--- src/rtl/hamming74_pkg.sv ---
// Shared Hamming(7,4) definitions: codeword layout, encoder and serializer state type.
// The same encode function serves the transmitter, the decoder and its scoreboards.
package hamming74_pkg;

    localparam int CW_W   = 7;
    localparam int DATA_W = 4;

    localparam int P0_BIT = 0;
    localparam int P1_BIT = 1;
    localparam int D0_BIT = 2;
    localparam int P2_BIT = 3;
    localparam int D1_BIT = 4;
    localparam int D2_BIT = 5;
    localparam int D3_BIT = 6;

    localparam logic [2:0] LAST_IDX = 3'd6;

    typedef enum logic {
        IDLE  = 1'b0,
        SHIFT = 1'b1
    } ser_state_t;

    // Parity bits sit at the power-of-two Hamming positions 1, 2, 4.
    function automatic logic [CW_W-1:0] hamming74_encode(input logic [DATA_W-1:0] d);
        logic [CW_W-1:0] cw;
        cw         = '0;
        cw[D3_BIT] = d[3];
        cw[D2_BIT] = d[2];
        cw[D1_BIT] = d[1];
        cw[D0_BIT] = d[0];
        cw[P0_BIT] = d[3] ^ d[1] ^ d[0];
        cw[P1_BIT] = d[3] ^ d[2] ^ d[0];
        cw[P2_BIT] = d[3] ^ d[2] ^ d[1];
        return cw;
    endfunction

endpackage

--- src/rtl/hamming74_ser.sv ---
// 7-bit parallel-to-serial shifter. A load is taken when idle or on the last bit,
// which gives gap-free back-to-back words.
module hamming74_ser
    import hamming74_pkg::*;
#(
    parameter bit MSB_FIRST = 1'b1
) (
    input  logic            clk,
    input  logic            rst_n,
    input  logic            i_load,
    input  logic [CW_W-1:0] i_word,
    output logic            o_ser,
    output logic            o_frame,
    output logic            o_busy,
    output logic            o_last,
    output logic            o_can_load_nxt,
    output ser_state_t      o_state
);

    ser_state_t      r_state;
    ser_state_t      w_state_nxt;
    logic [CW_W-1:0] r_shift;
    logic [CW_W-1:0] w_shift_nxt;
    logic [CW_W-1:0] w_shifted;
    logic [2:0]      r_idx;
    logic [2:0]      w_idx_nxt;
    logic            w_last;

    assign w_last    = (r_state == SHIFT) && (r_idx == LAST_IDX);
    assign w_shifted = MSB_FIRST ? {r_shift[CW_W-2:0], 1'b0} : {1'b0, r_shift[CW_W-1:1]};

    always_ff @(posedge clk or negedge rst_n) begin
        if (!rst_n) begin
            r_state <= IDLE;
            r_shift <= '0;
            r_idx   <= '0;
        end else begin
            r_state <= w_state_nxt;
            r_shift <= w_shift_nxt;
            r_idx   <= w_idx_nxt;
        end
    end

    always_comb begin
        w_state_nxt = r_state;
        w_shift_nxt = r_shift;
        w_idx_nxt   = r_idx;
        case (r_state)
            IDLE: begin
                if (i_load) begin
                    w_state_nxt = SHIFT;
                    w_shift_nxt = i_word;
                    w_idx_nxt   = '0;
                end
            end
            SHIFT: begin
                if (w_last) begin
                    if (i_load) begin
                        w_shift_nxt = i_word;
                        w_idx_nxt   = '0;
                    end else begin
                        w_state_nxt = IDLE;
                        w_shift_nxt = '0;
                        w_idx_nxt   = '0;
                    end
                end else begin
                    w_shift_nxt = w_shifted;
                    w_idx_nxt   = r_idx + 3'd1;
                end
            end
            default: w_state_nxt = IDLE;
        endcase
    end

    assign o_ser   = (r_state == SHIFT) && (MSB_FIRST ? r_shift[CW_W-1] : r_shift[0]);
    assign o_frame = (r_state == SHIFT) && (r_idx == 3'd0);
    assign o_busy  = (r_state == SHIFT);
    assign o_last  = w_last;
    assign o_state = r_state;
    // True when the cycle after this edge will be able to take a load.
    assign o_can_load_nxt = (w_state_nxt == IDLE) ||
                            ((r_state == SHIFT) && (r_idx == LAST_IDX - 3'd1));

endmodule

--- src/rtl/hamming74_serial_tx.sv ---
// Hamming(7,4) transmitter: valid/ready nibble intake, encode with optional single-bit
// error injection, one-entry holding register, and a serial line with frame strobe.
module hamming74_serial_tx
    import hamming74_pkg::*;
#(
    parameter bit MSB_FIRST = 1'b1,
    parameter int CNT_W     = 16
) (
    input  logic              clk,
    input  logic              rst_n,
    input  logic              in_valid,
    output logic              in_ready,
    input  logic [DATA_W-1:0] in_data,
    input  logic [2:0]        inj_pos,
    output logic              code_valid,
    output logic [CW_W-1:0]   code_out,
    output logic              ser_out,
    output logic              ser_frame,
    output logic              ser_busy,
    output logic [CNT_W-1:0]  words_sent
);

    // Handshake: a nibble transfers on a rising edge where in_valid && in_ready.
    // in_ready is a flop output and never looks at in_valid in the same cycle.
    logic             r_in_ready;
    logic             r_hold_full;
    logic [CW_W-1:0]  r_hold_word;
    logic             r_code_valid;
    logic [CW_W-1:0]  r_code_out;
    logic [CNT_W-1:0] r_words_sent;

    logic             w_accept;
    logic             w_load;
    logic             w_can_load;
    logic             w_can_load_nxt;
    logic             w_hold_nxt;
    logic             w_last;
    logic [CW_W-1:0]  w_inj_mask;
    logic [CW_W-1:0]  w_code;
    ser_state_t       w_ser_state;

    assign w_accept   = in_valid && r_in_ready;
    assign w_inj_mask = (inj_pos == 3'd0) ? '0 : (CW_W'(1) << (inj_pos - 3'd1));
    assign w_code     = hamming74_encode(in_data) ^ w_inj_mask;
    assign w_can_load = (w_ser_state == IDLE) || w_last;
    assign w_load     = r_hold_full && w_can_load;
    assign w_hold_nxt = w_accept ? 1'b1 : (w_load ? 1'b0 : r_hold_full);

    always_ff @(posedge clk or negedge rst_n) begin
        if (!rst_n) begin
            r_in_ready   <= 1'b1;
            r_hold_full  <= 1'b0;
            r_hold_word  <= '0;
            r_code_valid <= 1'b0;
            r_code_out   <= '0;
            r_words_sent <= '0;
        end else begin
            r_hold_full  <= w_hold_nxt;
            // Lookahead: ready if the holding register is empty or drains next edge.
            r_in_ready   <= !w_hold_nxt || w_can_load_nxt;
            r_code_valid <= w_accept;
            if (w_accept) begin
                r_hold_word <= w_code;
                r_code_out  <= w_code;
            end
            if (w_last) begin
                r_words_sent <= r_words_sent + 1'b1;
            end
        end
    end

    hamming74_ser #(
        .MSB_FIRST(MSB_FIRST)
    ) u_ser (
        .clk            (clk),
        .rst_n          (rst_n),
        .i_load         (w_load),
        .i_word         (r_hold_word),
        .o_ser          (ser_out),
        .o_frame        (ser_frame),
        .o_busy         (ser_busy),
        .o_last         (w_last),
        .o_can_load_nxt (w_can_load_nxt),
        .o_state        (w_ser_state)
    );

    assign in_ready   = r_in_ready;
    assign code_valid = r_code_valid;
    assign code_out   = r_code_out;
    assign words_sent = r_words_sent;

endmodule

--- config.mk ---
export PLATFORM = ihp-sg13g2
export DESIGN_NAME = hamming74_serial_tx
export DESIGN_NICKNAME = d
export VERILOG_FILES = /design/src/rtl/hamming74_pkg.sv /design/src/rtl/hamming74_ser.sv /design/src/rtl/hamming74_serial_tx.sv
export SDC_FILE = /design/constraint.sdc
export NUM_CORES = 1
export LEC_CHECK = 0
export BUFFER_PORTS_ARGS = -buffer_cell sg13g2_buf_2
export CAP_MARGIN = 40
export CORE_MARGIN = 20
export CORE_UTILIZATION = 44
export DETAILED_ROUTE_END_ITERATION = 16
export GPL_ROUTABILITY_DRIVEN = 0
export PLACE_DENSITY_LB_ADDON = 0.25
export SYNTH_ARGS = -nofsm -noshare
export SYNTH_HDL_FRONTEND = slang
export SYNTH_SLANG_ARGS = --single-unit
--- constraint.sdc ---
create_clock -name clk -period 1.3 [get_ports clk]
set_input_delay 0.13 -clock clk [delete_from_list [all_inputs] [get_ports clk]]
set_output_delay 0.13 -clock clk [all_outputs]
set_load 0.02 [all_outputs]
==> results of run 1 <==
==> state kept, by name, summed over array words and instances, names as in the netlist <==
register / flops
r_hold_full: 1
u_ser.r_idx: 3
r_hold_word: 7
words_sent: 16
u_ser.o_busy: 1
code_valid: 1
u_ser.r_shift: 7
in_ready: 1
==> final cells by class <==
type / instances / area (um2)
multi-input cells: 117 / 1230
clock buffers: 9 / 131
clock inverters: 3 / 16.3
flip-flops and latches: 37 / 1810
repair buffers: 53 / 461
fillers: 372 / 2980
inverters: 14 / 76.2
==> cells by family (layout without fill, tap and decap cells) <==
logic type                Yosys count  in the layout
DFF                                37             37
and+or+nand+nor                    63             63
buffers and inverters              19             79
xor gates and xnor gates           28             28
AOI/OAI and AO/OA                  26             26
==> layer usage <==
metal	up-vias	global-route usage	part of all wire
Metal5	-	0	0
Metal2	579	0.121	0.54
Metal4	0	0	0.0099
Metal1	730	-	-
Metal3	10	0.0783	0.45
==> synth_stat cells, drive strengths merged <==
cell type / instances / area share
xnor2: 20 / 0.092
nor3: 5 / 0.014
dfrbpq: 37 / 0.57
nand4: 3 / 0.010
nor2b: 2 / 0.0069
and3: 2 / 0.0081
nor2: 3 / 0.0069
and4: 3 / 0.014
nand3: 10 / 0.029
nor4: 1 / 0.0069
xor2: 8 / 0.037
and2: 9 / 0.026
nand3b: 1 / 0.0040
nand2b: 2 / 0.0058
inv: 14 / 0.024
o21ai: 19 / 0.055
a22oi: 6 / 0.021
a21oi: 1 / 0.0029
nand2: 22 / 0.051
buf: 5 / 0.012
==> timing repair <==
| item | CTS | global route |
|---|---|---|
| setup buffers | 0 | 1 |
| setup endpoints to repair | 0 | 1 |
| hold endpoints to repair | 0 | 0 |
==> where the power goes <==
part           internal, uW  switching [uW]
clock                   260             249
combinational           300             417
sequential             1940             165
total                  2500             831
==> path summary, 6_finish.rpt <==
kind                                           endpoint  slack (ns)
setup / recovery             words_sent[15]$_DFFE_PN0P_        0.18
hold / removal                     code_valid$_DFF_PN0_        0.09
setup reg to reg             words_sent[15]$_DFFE_PN0P_        0.18
hold reg to reg            u_ser.r_shift[0]$_DFFE_PN0P_        0.29
max in group asynchronous    words_sent[15]$_DFFE_PN0P_        0.76
min in group clk                  r_hold_full$_DFF_PN0_        0.14
==> critical path: cells and delay by family (launching register included) <==
family	cells	cell delay (ns)
xor+xnor	1	0.14
flops	1	0.24
simple gates	3	0.49
buf+inv	1	0.12
==> through the flow <==
stage          cells  cell area (um2)  hold slack (ns)  total power [uW]
2_1_floorplan    173             3150            0.227              2540
3_3_place_gp     220             3560            0.269              2820
3_5_place_dp     220             3560            0.280              2860
4_1_cts          232             3710           0.0729              3370
5_1_grt          233             3720           0.0556              3500
6_report         233             3720           0.0851              3330
==> parameters.txt, run 1 <==
Parameter                              Value

Outcome
  Outcome    completed

Global route
  First-pass GRT wire length    8260 um
  Vias in the first global route    1352
  Global-route usage over all layers    0.0485
  Maximum number of pins on one net before global-route repair    9
  Number of antenna violations at the first check in global routing    0
  Remaining global-route overflow    0

Clock network
  Cts bufs inserted    9
  Number of buffers added to fix hold violations after cts    0
  Resized cells post-CTS    0
  Clock slew at the register clock pins of the worst setup and hold paths    0.04 ns
  Worst-case clock buffer depth    2
  Worst skew pair latency    0.22 ns
  Clock root buffer master    buf_4
  CTS tree    done
  H-Tree Depth    3
  TritonCTS sink count    37

Yosys
  Synth Cell Area    3150 um2
  Yosys warning count    1
  Post-synthesis xor/xnor area fraction    0.129
  Sequential cell area fraction in the yosys report    0.575
  Yosys reg bits    37
  Simple-gate share of the synthesized area    0.182
  Post-Syn Instances    173
  Number of distinct standard cells referenced by the synthesized netlist    22
  Largest family of logic cells by synthesized area    simple AND/OR/NAND/NOR gates
  Syn Area/Cell    18.2 um2
  Share of synthesized area spent on multiplexers    0
  Net Count, Synth    183
  Compound-cell area share of the yosys netlist    0.0782

Pwr
  Static power due to leakage    0.205 uW
  Peak supply drop    13.7 mV
  Power Dens Cells    895 nW/um2

Floorplan
  Count of inserted tapcells    0
  Number of core rows    21
  Area of the die    15500 um2
  Starting density of the core    0.470
  Die height    125 um
  Die outline width    125 um
  Core area    6710 um2
  I/O pin cnt    38

Detailed routing
  Metal2 wire length    2820 um
  Total number of vias    1319
  Drt total wl    5230 um
  Detailed-routing iteration count for the pre-antenna-repair pass    4
  Via-per-instance ratio    5.66
  DRC marker count from the first detailed-route iteration    44
  Drc violations    0
  Metal3 wire len    2370 um
  Post-DR wirelength/cell    22.5 um
  DR WL Metal4    52 um
  Antenna viol nets, final    0

STA
  Number of pins with negative max-slew slack in the final report    0
  Pins over their fanout limit    0
  Slew at the pin closest to its max-slew limit    0.346 ns
  Worst Skew    0.00492 ns
  Minimum setup slack in the final design    0.176 ns
  Final min period    1.12 ns
  Final setup fails    0
  Maximum operating frequency    890 MHz
  Worst slew slack as a fraction of its limit    0.862
  Unrepaired setup endpoints after global routing    false
  Final-report hold violation count    0
  Post-route clock period utilization    0.865
  Fin Setup TNS    0 ns

Critical path
  Critical Path AT    1.22 ns
  Required time of the critical path    1.39 ns
  Cell type of the slowest stage on the worst timing path    dfrbpq_1
  Longest individual stage delay on the worst path    0.24 ns
  Worst Reg2Reg Path Length in Cells    5
  Startpoint of the worst-slack reg-to-reg timing path    words_sent[0]$_DFFE_PN0P_
  Timing startpoint of the critical path    words_sent[0]$_DFFE_PN0P_
  Cell chain of the critical path    and4_1 > nand4_1 > buf_4 > nor4_2 > xor2_1
  Category of the critical setup timing path    flip-flop to flip-flop
  Type of element launching the critical path    flip-flop
  Critical Path Sink Type    flip-flop
  Critical path fanouts, max    6

Placement
  Post-detail-place hpwl    4200 um
  Worst setup slack after placement    0.106 ns
  IO buf count    37

Layout
  Ant diodes    0
  Post-synthesis to final-layout area growth    18.1%
  Most frequent cells in the layout    buf_2 (38), dfrbpq_1 (37), nand2_1 (22), xnor2_1 (20), o21ai_1 (19)
  Fraction of final layout cells sized beyond drive strength 1    0.219
  Most common library cell in the layout ignoring fill and taps    buf_2
  Util after Layout    0.555
  Total Nets Final    242

Min path
  Worst hold-check path type    input pin to async pin

Run
  Number of violations of the max-capacitance limit    0
Power figures use the tool's default switching activity.
==> run 2, diff against run 1 <==
clock period = 1.1 ns   (was 1.3 ns; I/O delays follow)
==> parameters.txt, run 2 (synthesized netlist as in run 1, its figures left out) <==
Parameter                              Value

Floorplan
  Count of inserted tapcells    0 (unchanged)
  Die outline width    125 um (unchanged)
  Starting density of the core    0.470 (unchanged)
  Area of the die    15500 um2 (unchanged)
  Die height    125 um (unchanged)
  Number of core rows    21 (unchanged)
  I/O pin cnt    38 (unchanged)
  Core area    6710 um2 (unchanged)

Clock network
  Number of buffers added to fix hold violations after cts    0 (unchanged)
  Cts bufs inserted    9 (unchanged)
  Worst-case clock buffer depth    2 (unchanged)
  Clock root buffer master    buf_4
  Clock slew at the register clock pins of the worst setup and hold paths    0.04 ns (about the same)
  CTS tree    done
  H-Tree Depth    3 (unchanged)
  TritonCTS sink count    37 (unchanged)
  Worst skew pair latency    0.22 ns (about the same)

STA
  Fin Setup TNS    0 ns (unchanged)
  Post-route clock period utilization    0.939 (+0.0747)
  Worst slew slack as a fraction of its limit    0.912 (+0.0499)
  Worst Skew    0.00439 ns (-0.000531 ns)
  Minimum setup slack in the final design    0.0668 ns (-0.109 ns)
  Unrepaired setup endpoints after global routing    false
  Slew at the pin closest to its max-slew limit    0.221 ns (-0.125 ns)
  Final setup fails    0 (unchanged)
  Pins over their fanout limit    0 (unchanged)
  Final-report hold violation count    0 (unchanged)
  Number of pins with negative max-slew slack in the final report    0 (unchanged)
  Maximum operating frequency    968 MHz (+8.8%)
  Final min period    1.03 ns (-0.0907 ns)

Layout
  Non-filler instance count after layout    240 (+3.0%)
  Ant diodes    0 (unchanged)
  Number of fill cells    368 (-1.1%)
  Most common library cell in the layout ignoring fill and taps    buf_2
  Combined flip-flop and latch cell area    1810 um2 (about the same)
  Flip-flop count of the largest register, all copies and words added    16 (unchanged)
  Most frequent cells in the layout    buf_2 (40), dfrbpq_1 (36), nand2_1 (22), xnor2_1 (20), o21ai_1 (19)
  Area of the multi-input gates    1230 um2 (+0.15%)
  Total Nets Final    249 (+2.9%)
  Fraction of final layout cells sized beyond drive strength 1    0.233 (+0.0144)
  Post-synthesis to final-layout area growth    20.2%

Critical path
  Critical Path Sink Type    flip-flop
  Required time of the critical path    1.19 ns (-0.20 ns)
  Critical Path AT    1.12 ns (-0.10 ns)
  Category of the critical setup timing path    flip-flop to flip-flop
  Type of element launching the critical path    flip-flop
  Critical path fanouts, max    4 (-2)

Global route
  Maximum number of pins on one net before global-route repair    9 (unchanged)
  Remaining global-route overflow    0 (unchanged)
  Number of antenna violations at the first check in global routing    0 (unchanged)
  Vias in the first global route    1434 (+6.1%)
  Global-route usage over all layers    0.0522 (+0.00377)
  First-pass GRT wire length    8940 um (+8.2%)

Detailed routing
  Metal3 wire len    2580 um (+9.1%)
  Antenna viol nets, final    0 (unchanged)
  DRC marker count from the first detailed-route iteration    67 (+52%)
  Highest routing layer actually used    Metal4
  Total number of vias    1371 (+3.9%)
  Detailed-routing iteration count for the pre-antenna-repair pass    4 (unchanged)
  Drc violations    0 (unchanged)
  Post-DR wirelength/cell    23.8 um (+6.0%)
  Drt total wl    5710 um (+9.2%)
  Metal2 wire length    3040 um (+7.8%)
  Via-per-instance ratio    5.71 (+0.91%)
  DR WL Metal4    95 um (+83%)

Placement
  Worst setup slack after placement    -0.0414 ns (-0.147 ns)
  Placed cells    224 (+1.8%)
  IO buf count    37 (unchanged)
  Post-detail-place hpwl    4520 um (+7.6%)

Pwr
  Static power due to leakage    0.202 uW (-1.5%)
  Power Dens Cells    1050 nW/um2 (+18%)
  Peak supply drop    6.99 mV (-49%)
  Total power    3990 uW (+20%)

Outcome
  Outcome    completed

Min path
  Worst hold-check path type    input pin to flip-flop

Run
  Number of violations of the max-capacitance limit    0 (unchanged)
-- run 2: changes by cell type in the layout (fill, tap and decap cells not counted), sizes merged --
cell | previous run | this run
buf | 62 | 69
-- run 2: final cells by class --
class | instances | area share
clock buffer | 9 | 0.0345
clock inverter | 3 | 0.00431
inverter | 14 | 0.0201
multi-input combinational | 117 | 0.325
sequential | 37 | 0.479
timing repair buffer | 60 | 0.138
-- run 2: power by group --
group | switching, uW | internal (uW)
Sequential | 175 | 2300
Clock | 301 | 308
Combinational | 532 | 374
-- run 2: metal layers --
| layer | track usage | vias up |
|---|---|---|
| Metal1 | - | 739 |
| Metal2 | 0.130 | 613 |
| Metal3 | 0.0833 | 19 |
| Metal4 | 0.00151 | 0 |
| Metal5 | 0 | - |
-- run 2: worst max-delay path, cell delays in order, from the launching register on --
cell	delay (ns)
dfrbpq_1	0.21
and4_1	0.20
nand4_1	0.13
buf_4	0.12
nor3_1	0.12
xnor2_1	0.11
-- run 2: what timing repair did --
item / in CTS / in global routing
cloned: 0 / 0
setup buffers: 1 / 3
pin swaps: 2 / 4
resized for setup: 0 / 1
endpoints found under the setup margin: 1 / 5
-- run 2: final timing paths --
path	start	to	slack, ns	cells after the start
min	in_valid	code_valid$_DFF_PN0_	0.13	3
max	words_sent[3]$_DFFE_PN0P_	words_sent[14]$_DFFE_PN0P_	0.07	5
max reg2reg	words_sent[3]$_DFFE_PN0P_	words_sent[14]$_DFFE_PN0P_	0.07	5
max in group asynchronous	rst_n	u_ser.r_shift[1]$_DFFE_PN0P_	0.70	2
min reg2reg	words_sent[15]$_DFFE_PN0P_	words_sent[15]$_DFFE_PN0P_	0.28	1
min in group asynchronous	rst_n	words_sent[6]$_DFFE_PN0P_	0.23	2
-- run 2: per-stage QoR --
stage	hold WS, ns	cell area, um2	util
3_3_place_gp	0.267	3600	0.536
4_1_cts	0.118	3760	0.560
2_1_floorplan	0.207	3160	-
3_5_place_dp	0.273	3600	0.536
5_1_grt	0.133	3790	0.565
6_report	0.128	3790	0.565
